**config.mk**
```make
export PLATFORM = ihp-sg13g2
export DESIGN_NAME = dl_rr_arb
export DESIGN_NICKNAME = d
export VERILOG_FILES = /design/src/rtl/dl_arb_pkg.sv /design/src/rtl/dl_rr_arb_pick.sv /design/src/rtl/dl_rr_arb.sv
export SDC_FILE = /design/constraint.sdc
export NUM_CORES = 1
export LEC_CHECK = 0
export BUFFER_PORTS_ARGS = -buffer_cell sg13g2_buf_2
export CAP_MARGIN = 25
export CORE_MARGIN = 20
export CORE_UTILIZATION = 37
export DETAILED_ROUTE_END_ITERATION = 16
export PLACE_DENSITY = 0.93
export SLEW_MARGIN = 20
export SYNTH_ARGS = -nofsm -noshare
export SYNTH_HDL_FRONTEND = slang
export SYNTH_SLANG_ARGS = --single-unit
```
**constraint.sdc**
```tcl
create_clock -name clk -period 3.27 [get_ports clk]
set_input_delay 0.981 -clock clk [delete_from_list [all_inputs] [get_ports clk]]
set_output_delay 0.981 -clock clk [all_outputs]
set_load 0.05 [all_outputs]
```
**src/rtl/dl_arb_pkg.sv**
```systemverilog
// dl_arb_pkg: shared types and helpers for the design_lib arbiters.
// Field widths are sized for the largest supported requester count, and
// arbiters slice them down to their own index width.
package dl_arb_pkg;

  localparam int unsigned MAX_REQS  = 32;
  localparam int unsigned MAX_IDX_W = 5;

  typedef struct packed {
    logic                 found;
    logic [MAX_IDX_W-1:0] idx;
  } rr_pick_t;

  typedef struct packed {
    logic                 locked;
    logic [MAX_IDX_W-1:0] lock_idx;
  } lock_st_t;

  // Scan-based round-robin pick: first set bit of val at or after ptr, modulo n.
  function automatic rr_pick_t rr_pick(input logic [MAX_REQS-1:0]  val,
                                       input logic [MAX_IDX_W-1:0] ptr,
                                       input int unsigned          n);
    rr_pick_t    res;
    int unsigned pos;
    res = '0;
    if (n != 0) begin
      for (int unsigned k = 0; k < MAX_REQS; k++) begin
        pos = (32'(ptr) + k) % n;
        if ((k < n) && !res.found && val[pos[MAX_IDX_W-1:0]]) begin
          res.found = 1'b1;
          res.idx   = pos[MAX_IDX_W-1:0];
        end
      end
    end
    return res;
  endfunction

endpackage

```
**src/rtl/dl_rr_arb_pick.sv**
```systemverilog
// dl_rr_arb_pick: combinational round-robin pick.
// Rotates val so that ptr lands on bit 0, takes the lowest set bit, then
// rotates the offset back into an absolute index.
module dl_rr_arb_pick
  import dl_arb_pkg::*;
#(
  parameter  int unsigned NUM_REQS = 4,
  localparam int unsigned IDX_W    = $clog2(NUM_REQS)
) (
  input  logic [NUM_REQS-1:0] val,
  input  logic [IDX_W-1:0]    ptr,
  output logic [IDX_W-1:0]    idx,
  output logic [NUM_REQS-1:0] oh,
  output logic                found
);

  localparam logic [IDX_W:0] N_EXT = NUM_REQS[IDX_W:0];

  logic [NUM_REQS-1:0] rot;
  logic [IDX_W-1:0]    ofs;
  logic [IDX_W:0]      sum;

  // Rotate, priority-encode from bit 0, unrotate with a single modulo step.
  always_comb begin
    rot   = NUM_REQS'({val, val} >> ptr);
    found = 1'b0;
    ofs   = '0;
    for (int k = NUM_REQS - 1; k >= 0; k--) begin
      if (rot[k]) begin
        found = 1'b1;
        ofs   = IDX_W'(k);
      end
    end
    sum = {1'b0, ptr} + {1'b0, ofs};
    if (sum >= N_EXT) sum = sum - N_EXT;
    idx = found ? sum[IDX_W-1:0] : '0;
    oh  = found ? (NUM_REQS'(1) << idx) : '0;
  end

endmodule

```
**src/rtl/dl_rr_arb.sv**
```systemverilog
// dl_rr_arb: round-robin arbiter sharing one valid/ready channel among
// NUM_REQS requesters.
// Build option: define DL_RR_ARB_OUTREG_EN to put a one-entry register on the
// output channel (1-cycle latency, full throughput). Default is combinational.
//
// lock state | meaning
// -----------+------------------------------------------------------------
// unlocked   | grant follows the round-robin pick from prio_ptr
// locked     | downstream stalled; grant held on lock_idx until handshake
module dl_rr_arb
  import dl_arb_pkg::*;
#(
  parameter  int unsigned NUM_REQS = 4,   // >= 2
  parameter  int unsigned NUM_BITS = 32,
  localparam int unsigned IDX_W    = $clog2(NUM_REQS)
) (
  input  logic                clk,
  input  logic                rst_n,
  input  logic [NUM_REQS-1:0] req_val,
  input  logic [NUM_BITS-1:0] req_data [NUM_REQS],
  output logic [NUM_REQS-1:0] req_rdy,
  output logic                out_val,
  output logic [NUM_BITS-1:0] out_data,
  input  logic                out_rdy,
  output logic [IDX_W-1:0]    grant_idx,
  output logic [NUM_REQS-1:0] grant_oh
);

  logic [IDX_W-1:0]    prio_ptr;
  logic [IDX_W-1:0]    pick_idx;
  logic [NUM_REQS-1:0] pick_oh;
  logic                pick_found;

  function automatic logic [IDX_W-1:0] ptr_after(input logic [IDX_W-1:0] g);
    return (g == IDX_W'(NUM_REQS - 1)) ? '0 : g + 1'b1;
  endfunction

  dl_rr_arb_pick #(
    .NUM_REQS (NUM_REQS)
  ) u_pick (
    .val   (req_val),
    .ptr   (prio_ptr),
    .idx   (pick_idx),
    .oh    (pick_oh),
    .found (pick_found)
  );

`ifdef DL_RR_ARB_OUTREG_EN

  logic accept;

  // Register takes a new beat when it is empty or draining this cycle.
  always_comb begin
    accept   = !out_val || out_rdy;
    req_rdy  = accept ? pick_oh : '0;
    grant_oh = '0;
    for (int i = 0; i < NUM_REQS; i++)
      grant_oh[i] = out_val && (grant_idx == IDX_W'(i));
  end

  // Output register; the held beat itself is the stall lock in this build.
  always_ff @(posedge clk or negedge rst_n) begin
    if (!rst_n) begin
      prio_ptr  <= '0;
      out_val   <= 1'b0;
      out_data  <= '0;
      grant_idx <= '0;
    end else if (accept) begin
      out_val <= pick_found;
      if (pick_found) begin
        out_data  <= req_data[pick_idx];
        grant_idx <= pick_idx;
        prio_ptr  <= ptr_after(pick_idx);
      end
    end
  end

`else

  lock_st_t             lock_q;
  logic [MAX_IDX_W-1:0] grant_w;

  // Grant source: held index while locked, fresh pick otherwise.
  always_comb begin
    grant_w   = lock_q.locked ? lock_q.lock_idx : MAX_IDX_W'(pick_idx);
    grant_idx = grant_w[IDX_W-1:0];
    out_data  = req_data[grant_idx];
    out_val   = lock_q.locked ? req_val[grant_idx] : pick_found;
    grant_oh  = pick_oh;
    if (lock_q.locked) begin
      grant_oh = '0;
      for (int i = 0; i < NUM_REQS; i++)
        grant_oh[i] = out_val && (grant_w == MAX_IDX_W'(i));
    end
    req_rdy = out_rdy ? grant_oh : '0;
  end

  // Lock on a stall, release and advance the pointer on a handshake.
  // A locked requester that withdraws (illegal upstream) frees the grant
  // rather than wedging the channel.
  always_ff @(posedge clk or negedge rst_n) begin
    if (!rst_n) begin
      prio_ptr <= '0;
      lock_q   <= '0;
    end else if (out_val) begin
      if (out_rdy) begin
        lock_q.locked <= 1'b0;
        prio_ptr      <= ptr_after(grant_idx);
      end else begin
        lock_q.locked   <= 1'b1;
        lock_q.lock_idx <= grant_w;
      end
    end else begin
      lock_q.locked <= 1'b0;
    end
  end

`endif

endmodule

```
## Word level (Yosys, flattened, before mapping)

Index checks and enable logic that the tools add are counted.

| operators by class | value |
|---|---|
| multiplexer cells | 23 |
| order comparisons | 3 |
| bitwise gates (word level) | 2 |
| $add $sub $neg | 3 |
| equal/unequal tests | 4 |
| reduce and logical (&&, ||, !) cells | 7 |
| shift-type cells | 2 |

Operator list:

| cell | number |
|---|---|
| $bmux 32 s2 | 1 |
| $mux 32 | 2 |
| $mux 2 | 7 |
| $mux 4 | 3 |
| $eq 5x2->1 const B | 2 |
| $mux 1 | 8 |
| $shr 8x2->4 | 1 |
| $ge 3x3->1 const B | 2 |
| $eq 5x1->1 const B | 1 |
| $logic_not 5->1 | 1 |
| $mux 5 | 1 |
| $logic_and 1x1->1 | 4 |
| $reduce_and 2->1 | 2 |
| $shl 1x2->4 const A | 1 |
| $add 2x2->3 | 1 |
| $lt 2x3->1 const B | 1 |
| $not 2->3 | 1 |
| $add 2x1->2 const B | 1 |
| $bmux 1 s2 | 1 |
| $eq 2x2->1 const B | 1 |
| $sub 2x1->2 const B | 1 |
| $not 1->1 | 1 |

| word-level totals | value |
|---|---|
| input bits | 135 |
| output and inout port bits | 43 |
| bits in registers | 8 |
| word-level logic and storage cells | 47 |

## Logic depth before layout (Yosys ltp)

Gate-level depths: netlist of run 1.

| logic depth | value |
|---|---|
| depth after elaboration | 16 |
| depth in mapped cells | 8 |
| gate-level depth less buffers | 8 |

## By module

A second synthesis of run 1 with hierarchy kept.

| unflattened totals | value |
|---|---|
| cell total of the unflattened synthesis | 153 |
| area, all modules | 2906.6 µm² |

By module, submodules not included:

| module | area each (µm²) | instances | sequential area each (µm²) | cells each |
|---|---|---|---|---|
| dl_rr_arb | 2603.6 | 1 | 391.9 | 119 |
| dl_rr_arb_pick | 303.0 | 1 | 0.0 | 34 |

## Worst setup path before layout of run 1

Ideal clock, no wire load.

| timing | value |
|---|---|
| path type | input -> output |
| start | input req_val[1] |
| end | output req_rdy[0] |
| stages on the path | 7 |
| buffers on the path | 1 |
| data required time | 2.289 ns |
| arrival | 2.436 ns |
| slack | -0.147 ns |
| cell sequence | nor4_1 -> or2_1 -> a221oi_1 -> a21oi_1 -> inv_2 -> buf_1 -> nor4_1 |

| between the ends | value |
|---|---|
| word-level cells in the longest chain between the ends | 16 |

RTL lines:

| element | RTL line | RTL |
|---|---|---|
| start, declared | dl_rr_arb.sv:19 | `input logic [NUM_REQS-1:0] req_val,` |
| $shr 8x2->4 (*) | dl_rr_arb_pick.sv:25 | `rot = NUM_REQS'({val, val} >> ptr);` |
| $mux 2 (4 in a row) | dl_rr_arb_pick.sv:29 | `if (rot[k]) begin` |
| $add 2x2->3 | dl_rr_arb_pick.sv:34 | `sum = {1'b0, ptr} + {1'b0, ofs};` |
| $ge 3x3->1 or $sub 2x1->2 (tied branches) | dl_rr_arb_pick.sv:35 | `if (sum >= N_EXT) sum = sum - N_EXT;` |
| $mux 2 | dl_rr_arb_pick.sv:35 |  |
| $mux 2 (*) | dl_rr_arb_pick.sv:36 | `idx = found ? sum[IDX_W-1:0] : '0;` |
| $mux 5 (*) | dl_rr_arb.sv:85 | `grant_w = lock_q.locked ? lock_q.lock_idx : MAX_IDX_W'(pick_idx);` |
| via grant_w[0] | dl_rr_arb.sv:81 | `logic [MAX_IDX_W-1:0] grant_w;` |
| $bmux 1 s2 | dl_rr_arb.sv:88 | `out_val = lock_q.locked ? req_val[grant_idx] : pick_found;` |
| $mux 1 (implied by the code) | dl_rr_arb.sv:88 |  |
| $mux 1 | dl_rr_arb.sv:88 |  |
| $logic_and 1x1->1 (*) | dl_rr_arb.sv:93 | `grant_oh[i] = out_val && (grant_w == MAX_IDX_W'(i));` |
| $mux 4 (*) | dl_rr_arb.sv:90 | `if (lock_q.locked) begin` |
| $mux 4 (*) | dl_rr_arb.sv:95 | `req_rdy = out_rdy ? grant_oh : '0;` |
| end, declared | dl_rr_arb.sv:21 | `output logic [NUM_REQS-1:0] req_rdy,` |

The timed path passes the listed nets; every way through them passes the cells marked *. The select of a mux whose other input is x is not followed.

## Worst setup path after layout of run 1

| timing | value |
|---|---|
| start | input req_val[2] |
| end | output out_data[8] |

| between the ends | value |
|---|---|
| word-level cells in the longest chain between the ends | 14 |

RTL lines:

| element | RTL line | RTL |
|---|---|---|
| $shr 8x2->4 (*) | dl_rr_arb_pick.sv:25 |  |
| $mux 2 (4 in a row) | dl_rr_arb_pick.sv:29 |  |
| $add 2x2->3 | dl_rr_arb_pick.sv:34 |  |
| $ge 3x3->1 or $sub 2x1->2 (tied branches) | dl_rr_arb_pick.sv:35 |  |
| $mux 2 | dl_rr_arb_pick.sv:35 |  |
| $mux 2 (*) | dl_rr_arb_pick.sv:36 |  |
| $mux 5 (*) | dl_rr_arb.sv:85 |  |
| $not 2->3 (implied by the code) (*) | dl_rr_arb.sv:87 | `out_data = req_data[grant_idx];` |
| $bmux 32 s2 (*) | dl_rr_arb.sv:87 |  |
| $mux 32 (implied by the code) (*) (2 in a row) | dl_rr_arb.sv:87 |  |
| end, declared | dl_rr_arb.sv:23 | `output logic [NUM_BITS-1:0] out_data,` |

Mark *: on every way between the ends. The rest lies on a longest branch, timed or not. The select of a mux whose other input is x is not followed.

==> flow_summary.ini, run 1 <==
[routing]
dr.pass1.iters = 4
final_antenna_net_count = 0
drc_errors = 0
drtIter0Drc = 72
drt-total-wl_um = 11600
vias = 1850
routedWlPerCell_um = 37.2
viasPerCell = 5.95

[place]
dp_hpwl_um = 10600
post-place-ws_ns = 0.0587
portBuffers = 177
gp_congestion = 0.653

[setup_path]
cp.depth = 8
cp-startpoint = req_val[2]
path_cells = buf_2, mux2_1, a221oi_1, a21oi_1, inv_2, buf_1, mux4_1, buf_2
crit_family = buffers and inverters
worstPathRequired_ns = 2.29
timing.rr.end = lock_q[1]
cp-start-kind = input pin
critPathKind = input pin to output pin
cp_slowest_stage_delay_ns = 0.29
rr_worst_depth = 9
crit_path_max_fanout = 8
crit_path_end = out_data[8]
cp_common_cell = buf_2
path_buf_inv = 4
reg2reg_slack_ns = 1.78
cp-end-kind = output pin
cp.arrival_ns = 2.24
r2r-start = prio_ptr[0]
crit_slowest_cell = mux4_1

[clocking]
cts_sinks = 8
clk_pin_slew_ns = 0.03
cts_tree = built
h-tree-depth = 1
cts-root-buf = buf_4
clk_latency_ns = 0.16
clockBufferDepth = 2
numCtsBuffers = 3
ctsHoldBuffers = 0

[floorplan]
dieHeight_um = 120
initial_core_util_pct = 39.4
io_pins = 178
die-area_mm2 = 0.0144
die_w_um = 120
core_area_mm2 = 0.00602
tapCellCount = 0
row_count = 20

[finish]
antenna_cells = 0
layout_commonest_cell = buf_2
layout.nets = 448
fin_util_pct = 69.2
drive_above_1_share_pct = 62.7
final-seq-area_um2 = 392
area_delta_synth_final_pct = 75.8
final_cell_mix = buf_2, mux4_1, inv_1
fill_cells = 280
multiInputGateArea_mm2 = 0.00184

[synth]
yosys.cell_types.count = 28
syn-num-nets = 256
synth_comb_area_leader = multiplexers
synthCells = 121
postSynthAreaPerCell_um2 = 19.6
synth_simple_gate_area_share_pct = 11.9
synthesis.area_mm2 = 0.00237
dominantRegCellSynth = dfrbpq_1
synth_warnings = 1
ys_ff_latch = 8
synth_xor_area_share_pct = 0
yosysSeqAreaShare_pct = 16.5
synth_compound_area_share_pct = 9.41
synthMuxAreaShare_pct = 55.2

[sta]
min_period_ns = 3.23
tightest_slew_ns = 0.238
rsz0062_at_grt = true
slew_headroom_pct = 90.5
clock.fmax_mhz = 310
finClkSkew_ns = 0.00195
finalHoldViolations = 0
drv_fanout = 0
fin_crit_sh_pct = 98.6
drv_slew = 0
setup-tns-final_ns = 0
setup_violations = 0
setup_ws_ns = 0.0443

[run]
drv_cap = 0

[global_routing]
grt_pass1_wl_um = 16200
grt_pass1_vias = 1896
overflow = 0
antenna_found_initial = 0
grt_max_degree = 9
grt_usage_pct = 10.9

[status]
status = completed

[hold_path]
hold_path.class = flip-flop to flip-flop

[pwr]
vdd_ir_drop_max_mv = 3.77
cellPowerDensity_mw_per_mm2 = 502
total_power_mw = 2.09
leakage_nw = 155
## where the power goes
group          internal, mW  switching, mW
Sequential            0.171         0.0177
Combinational         0.831           1.02
Clock                0.0335         0.0221
Total                  1.04           1.06
## worst min-delay path by stage
| stage | slack [ns] | cells past startpoint | start | endpoint |
|---|---|---|---|---|
| global route | 0.28 | 2 | lock_q[2] | lock_q[2] |
| floorplan | 0.25 | 2 | lock_q[2] | lock_q[2] |
| global placement | 0.26 | 2 | lock_q[2] | lock_q[2] |
| detailed placement | 0.26 | 2 | lock_q[2] | lock_q[2] |
| finish | 0.27 | 2 | lock_q[2] | lock_q[2] |
| CTS | 0.27 | 2 | lock_q[2] | lock_q[2] |
## timing repair
item / CTS / global route
gates resized for setup: 0 / 5
endpoints found under the setup margin: 0 / 16
setup buffers: 0 / 1
## tightest hold or removal path: cells and delay by family, from the launching register on
kind	cells	cell delay, ns
DFF	1	0.18
buffers and inverters	1	0.03
AOI/OAI and AO/OA	1	0.03
## through the flow
step                area, um2  std cells  hold slack, ns
finish                   4170        311           0.267
global route             4170        311           0.276
CTS                      4130        310           0.267
detailed placement       4080        307           0.256
global placement         4080        307           0.255
floorplan                2370        121           0.246
## cell families after synthesis
logic type             after synthesis
muxes                               37
buffers and inverters               23
AOI/OAI and AO/OA                   22
DFF                                  8
and+or+nand+nor                     31
## sequential cells by signal, summed over array words and instances (netlist names)
signal,count
prio_ptr,2
lock_q,6
## metal layers
layer   vias up  track usage (%)  routed length [um]
Metal5        -                0                   0
Metal4        0            0.303                 347
Metal2      887             29.3                6170
Metal3       54             15.9                5050
Metal1      909                -                   -
## synth_stat cells (2+ instances only)
cell      instances  area, um2
mux2_1            5       90.7
nand2_1           5       36.3
buf_4             2       29.0
a22oi_1           2       21.7
nor2b_1           4       36.3
inv_1            12       65.3
mux4_1           32       1220
nand2b_1          2       18.1
buf_1             6       43.5
a221oi_1          2       29.0
dfrbpq_1          8        392
nor2_1            5       36.3
a21oi_1           8       72.6
or2_1             3       27.2
o21ai_1           8       72.6
nand3_1           3       27.2
nor4_1            3       32.7
## area by class of cell
class	count	area share (%)
clock buffer	3	1.04
sequential	8	9.40
multi-input combinational	90	44.0
timing repair buffer	196	43.5
inverter	14	2.00
No activity file was read; power rests on OpenSTA's default activity.
==> inputs of run 2 (changes only) <==
PLACE_DENSITY = 0.9   (was 0.93)
==> run 2 against run 1 <==
Register-to-register slack worse by 0.05 ns. Non-clock buffer count is 2 higher. Sequential power hardly changed.
==> flow_summary.ini, run 2 (same netlist as run 1, synthesis figures left out) <==
[setup_path]
r2r-start = prio_ptr[0]
cp-start-kind = input pin
rr_worst_depth = 9
worstPathRequired_ns = 2.29
crit_path_max_fanout = 8
critPathKind = input pin to output pin
reg2reg_slack_ns = 1.73
timing.rr.end = lock_q[1]
cp.arrival_ns = 2.22
cp-end-kind = output pin

[pwr]
leakage_nw = 150
cellPowerDensity_mw_per_mm2 = 511
vdd_ir_drop_max_mv = 4.97

[global_routing]
grt_usage_pct = 10.7
grt_pass1_wl_um = 15900
overflow = 0
grt_max_degree = 9
antenna_found_initial = 0
grt_pass1_vias = 1930

[hold_path]
hold_path.class = flip-flop to flip-flop
hold_start = lock_q[4]
holdPathStages = 2
min_delay_worst_endpoint = lock_q[4]

[finish]
layout.nets = 450
multiInputGateArea_mm2 = 0.00183
largest_reg_flops = 6
layout_commonest_cell = buf_2
final-seq-area_um2 = 392
fill_cells = 287
area_delta_synth_final_pct = 79.9
reg_top3 = lock_q: 6 flops, prio_ptr: 2 flops
top_register = lock_q
final_cell_mix = buf_2, mux4_1, inv_1
fin_util_pct = 70.8
drive_above_1_share_pct = 62.6
postLayoutCellArea_mm2 = 0.00427
antenna_cells = 0

[place]
gp_congestion = 0.657
portBuffers = 177
placed_area_mm2 = 0.00419
dp_hpwl_um = 10600

[routing]
viasPerCell = 5.83
final_antenna_net_count = 0
dr.pass1.iters = 4
wl_metal2_um = 6140
drc_errors = 0
routedWlPerCell_um = 36.9
drtIter0Drc = 87
routed.top_layer = Metal4
wl_metal4_um = 351
drt-total-wl_um = 11600
metal3WireLength_um = 5070
vias = 1824

[sta]
min_period_ns = 3.20
finalHoldViolations = 0
finClkSkew_ns = 0.00255
tightest_slew_ns = 0.257
slew_headroom_pct = 89.8
setup-tns-final_ns = 0
drv_slew = 0
fin_crit_sh_pct = 97.8
setup_violations = 0
hold_slack_ns = 0.278
clock.fmax_mhz = 313
drv_fanout = 0

[floorplan]
row_count = 20
core_area_mm2 = 0.00602
io_pins = 178
initial_core_util_pct = 39.4
tapCellCount = 0
dieHeight_um = 120
die_w_um = 120
die-area_mm2 = 0.0144

[clocking]
ctsHoldBuffers = 0
numCtsBuffers = 3
cts-root-buf = buf_4
clk_latency_ns = 0.16
h-tree-depth = 1
clockBufferDepth = 2
clk_pin_slew_ns = 0.04
cts_tree = built
cts_sinks = 8

[run]
drv_cap = 0

[status]
status = completed
[run 2: cell count changes in the layout (fill, tap and decap cells not counted)]
cell and delta:
nor4_1 +1, buf_16 +1, nor4_2 -1, buf_8 +4, buf_2 -2, buf_4 -1
[run 2: report_power, final]
part	switching [mW]	internal, mW
Combinational	1.04	0.896
Clock	0.0220	0.0335
Sequential	0.0198	0.171
Total	1.08	1.10
[run 2: stage by stage]
step | instances | worst slack [ns] | power, mW
6_report | 313 | 0.0727 | 2.18
5_1_grt | 313 | -0.00139 | 2.25
4_1_cts | 311 | 0.0259 | 2.17
3_5_place_dp | 308 | 0.0296 | 2.11
3_3_place_gp | 308 | 0.0539 | 2.07
2_1_floorplan | 121 | -0.147 | 1.55
[run 2: worst max path at each step]
stage	start	to	cells past startpoint	slack, ns
finish	req_val[0]	out_data[0]	10	0.07
global route	req_val[0]	out_data[0]	10	-0.001
CTS	req_val[0]	out_data[12]	10	0.03
detailed placement	req_val[0]	out_data[12]	10	0.03
global placement	req_val[0]	out_data[24]	10	0.05
floorplan	req_val[1]	req_rdy[0]	7	-0.15
[run 2: area by class of cell]
cell class                 instances  share of cell area, %
clock buffer                       3                   1.02
inverter                          14                   1.96
multi-input combinational         90                   42.8
sequential                         8                   9.19
timing repair buffer             198                   45.0
[run 2: critical path: stages]
cell and delay, ns:
buf_2 0.09, nor2b_1 0.08, o21ai_1 0.07, a221oi_1 0.18
a21oi_1 0.09, inv_2 0.08, buf_8 0.11, buf_1 0.13
mux4_1 0.25, buf_2 0.14
[run 2: repair_timing]
action | in CTS | in global routing
setup endpoints to repair | 0 | 26
setup buffers | 0 | 2
resized for setup | 0 | 2
[run 2: per-layer routing]
| metal | up-vias | GRT usage (%) |
|---|---|---|
| Metal1 | 915 | - |
| Metal2 | 853 | 27.5 |
| Metal3 | 56 | 16.4 |
| Metal4 | 0 | 0.269 |
| Metal5 | - | 0 |
==> inputs of run 3 (changes only) <==
==> constraint.sdc (replaced) <==
create_clock -name clk -period 3.27 [get_ports clk]
set_input_delay 0.327 -clock clk [delete_from_list [all_inputs] [get_ports clk]]
set_output_delay 0.327 -clock clk [all_outputs]
set_load 0.05 [all_outputs]
==> run 3 against run 2 <==
Design area is 5.8% lower. Largest cell class is now multi-input gates. Final cell count is 3.2% lower. Die area stayed put. Via count is 5.3% lower. Critical path type is now flip-flop to output pin. Highest routed layer unchanged.
==> flow_summary.ini, run 3 (same netlist as run 1, synthesis figures left out) <==
[status]
status = completed

[setup_path]
timing.rr.end = lock_q[1]
r2r-start = prio_ptr[0]
cp-startpoint = prio_ptr[0]
critPathKind = flip-flop to output pin
cp.arrival_ns = 2.05
cp-end-kind = output pin
cp-start-kind = flip-flop
crit_path_end = out_data[9]
cp_slowest_stage_delay_ns = 0.37
cp_common_cell = buf_1
crit_path_max_fanout = 8
rr_worst_depth = 9
crit_slowest_cell = buf_1
reg2reg_slack_ns = 1.46
path_cells = nor2b_1, o21ai_1, a221oi_1, a21oi_1, inv_2, buf_1, buf_1, mux4_1, buf_2
worstPathRequired_ns = 2.94

[sta]
finalHoldViolations = 0
drv_slew = 0
setup_violations = 0
slew_headroom_pct = 85.0
fin_crit_sh_pct = 72.7
drv_fanout = 0
finClkSkew_ns = 0.00327
clock.fmax_mhz = 420
setup-tns-final_ns = 0
setup_ws_ns = 0.892
rsz0062_at_grt = false
min_period_ns = 2.38
tightest_slew_ns = 0.376

[pwr]
leakage_nw = 160
cellPowerDensity_mw_per_mm2 = 502
total_power_mw = 2.02
vdd_ir_drop_max_mv = 4.47

[routing]
wl_metal4_um = 157
drt-total-wl_um = 11000
final_antenna_net_count = 0
viasPerCell = 5.70
routedWlPerCell_um = 36.3
drtIter0Drc = 84
metal3WireLength_um = 4950
drc_errors = 0
vias = 1727
wl_metal2_um = 5880
dr.pass1.iters = 4

[finish]
layout.nets = 440
antenna_cells = 0
area_delta_synth_final_pct = 69.5
drive_above_1_share_pct = 60.7
layout_commonest_cell = buf_2
reg_top3 = lock_q: 6 flops, prio_ptr: 2 flops
top_register = lock_q
fin_util_pct = 66.7
final_cell_mix = buf_2, mux4_1, inv_1
postLayoutCellArea_mm2 = 0.00402
largest_reg_flops = 6

[clocking]
clk_latency_ns = 0.16
h-tree-depth = 1
cts_sinks = 8
clockBufferDepth = 2
cts_tree = built
ctsResizeCount = 0
cts-root-buf = buf_4
clk_pin_slew_ns = 0.04
ctsHoldBuffers = 0
cts_setup_buffers = 0
numCtsBuffers = 3

[place]
gp_congestion = 0.653
portBuffers = 177
placed_area_mm2 = 0.00398
post-place-ws_ns = 0.912
dp_hpwl_um = 10000

[floorplan]
initial_core_util_pct = 39.4
die_w_um = 120
dieHeight_um = 120
io_pins = 178
core_area_mm2 = 0.00602
die-area_mm2 = 0.0144
tapCellCount = 0
row_count = 20

[global_routing]
overflow = 0
grt_usage_pct = 10.1
antenna_found_initial = 0
metal3_usage_pct = 15.7
top_usage_layer = Metal2
grt_pass1_wl_um = 15400
grt_pass1_vias = 1875
grt_use_metal2_pct = 26.1
grt_max_degree = 9
metal4_usage_pct = 0

[hold_path]
hold_path.class = flip-flop to flip-flop

[run]
drv_cap = 0
==> run 3: changes by cell type in the layout (fill, tap and decap cells not counted), sizes merged <==
cell	change
buf	-10
==> run 3: worst min path at each step <==
stage / start / endpoint / slack, ns / cells after the start
after floorplan: lock_q[2] / lock_q[2] / 0.25 / 2
after global placement: lock_q[3] / lock_q[3] / 0.26 / 2
after detailed placement: lock_q[2] / lock_q[2] / 0.26 / 2
after CTS: lock_q[2] / lock_q[2] / 0.27 / 2
after global routing: lock_q[3] / lock_q[3] / 0.29 / 2
final: lock_q[2] / lock_q[2] / 0.27 / 2
==> run 3: routing by layer <==
metal	part of all wire, %	vias to the layer above
Metal5	0	-
Metal4	1.4	0
Metal3	45	49
Metal2	54	789
Metal1	-	889
==> run 3: final cells by class <==
class	count	area, um2
multi-input cells	90	1810
repair buffers	188	1690
inverters	14	83.5
flip-flops and latches	8	392
clock buffers	3	43.5
fillers	302	2000
==> run 3: worst max-delay path: cells and delay by family (launching register included) <==
family,cells,cell delay (ns)
multiplexers,1,0.32
buffers and inverters,4,0.83
AO/OA/AOI/OAI,3,0.37
AND/OR/NAND/NOR,1,0.13
flip-flops,1,0.23
==> run 3: metrics by stage <==
step,instances,hold WS (ns)
2_1_floorplan,121,0.246
3_3_place_gp,300,0.257
3_5_place_dp,300,0.260
4_1_cts,303,0.271
5_1_grt,303,0.291
6_report,303,0.268
==> run 3: power by group <==
part	internal, mW	switching (mW)
combinational	0.773	1.00
clock	0.0335	0.0207
sequential	0.171	0.0176
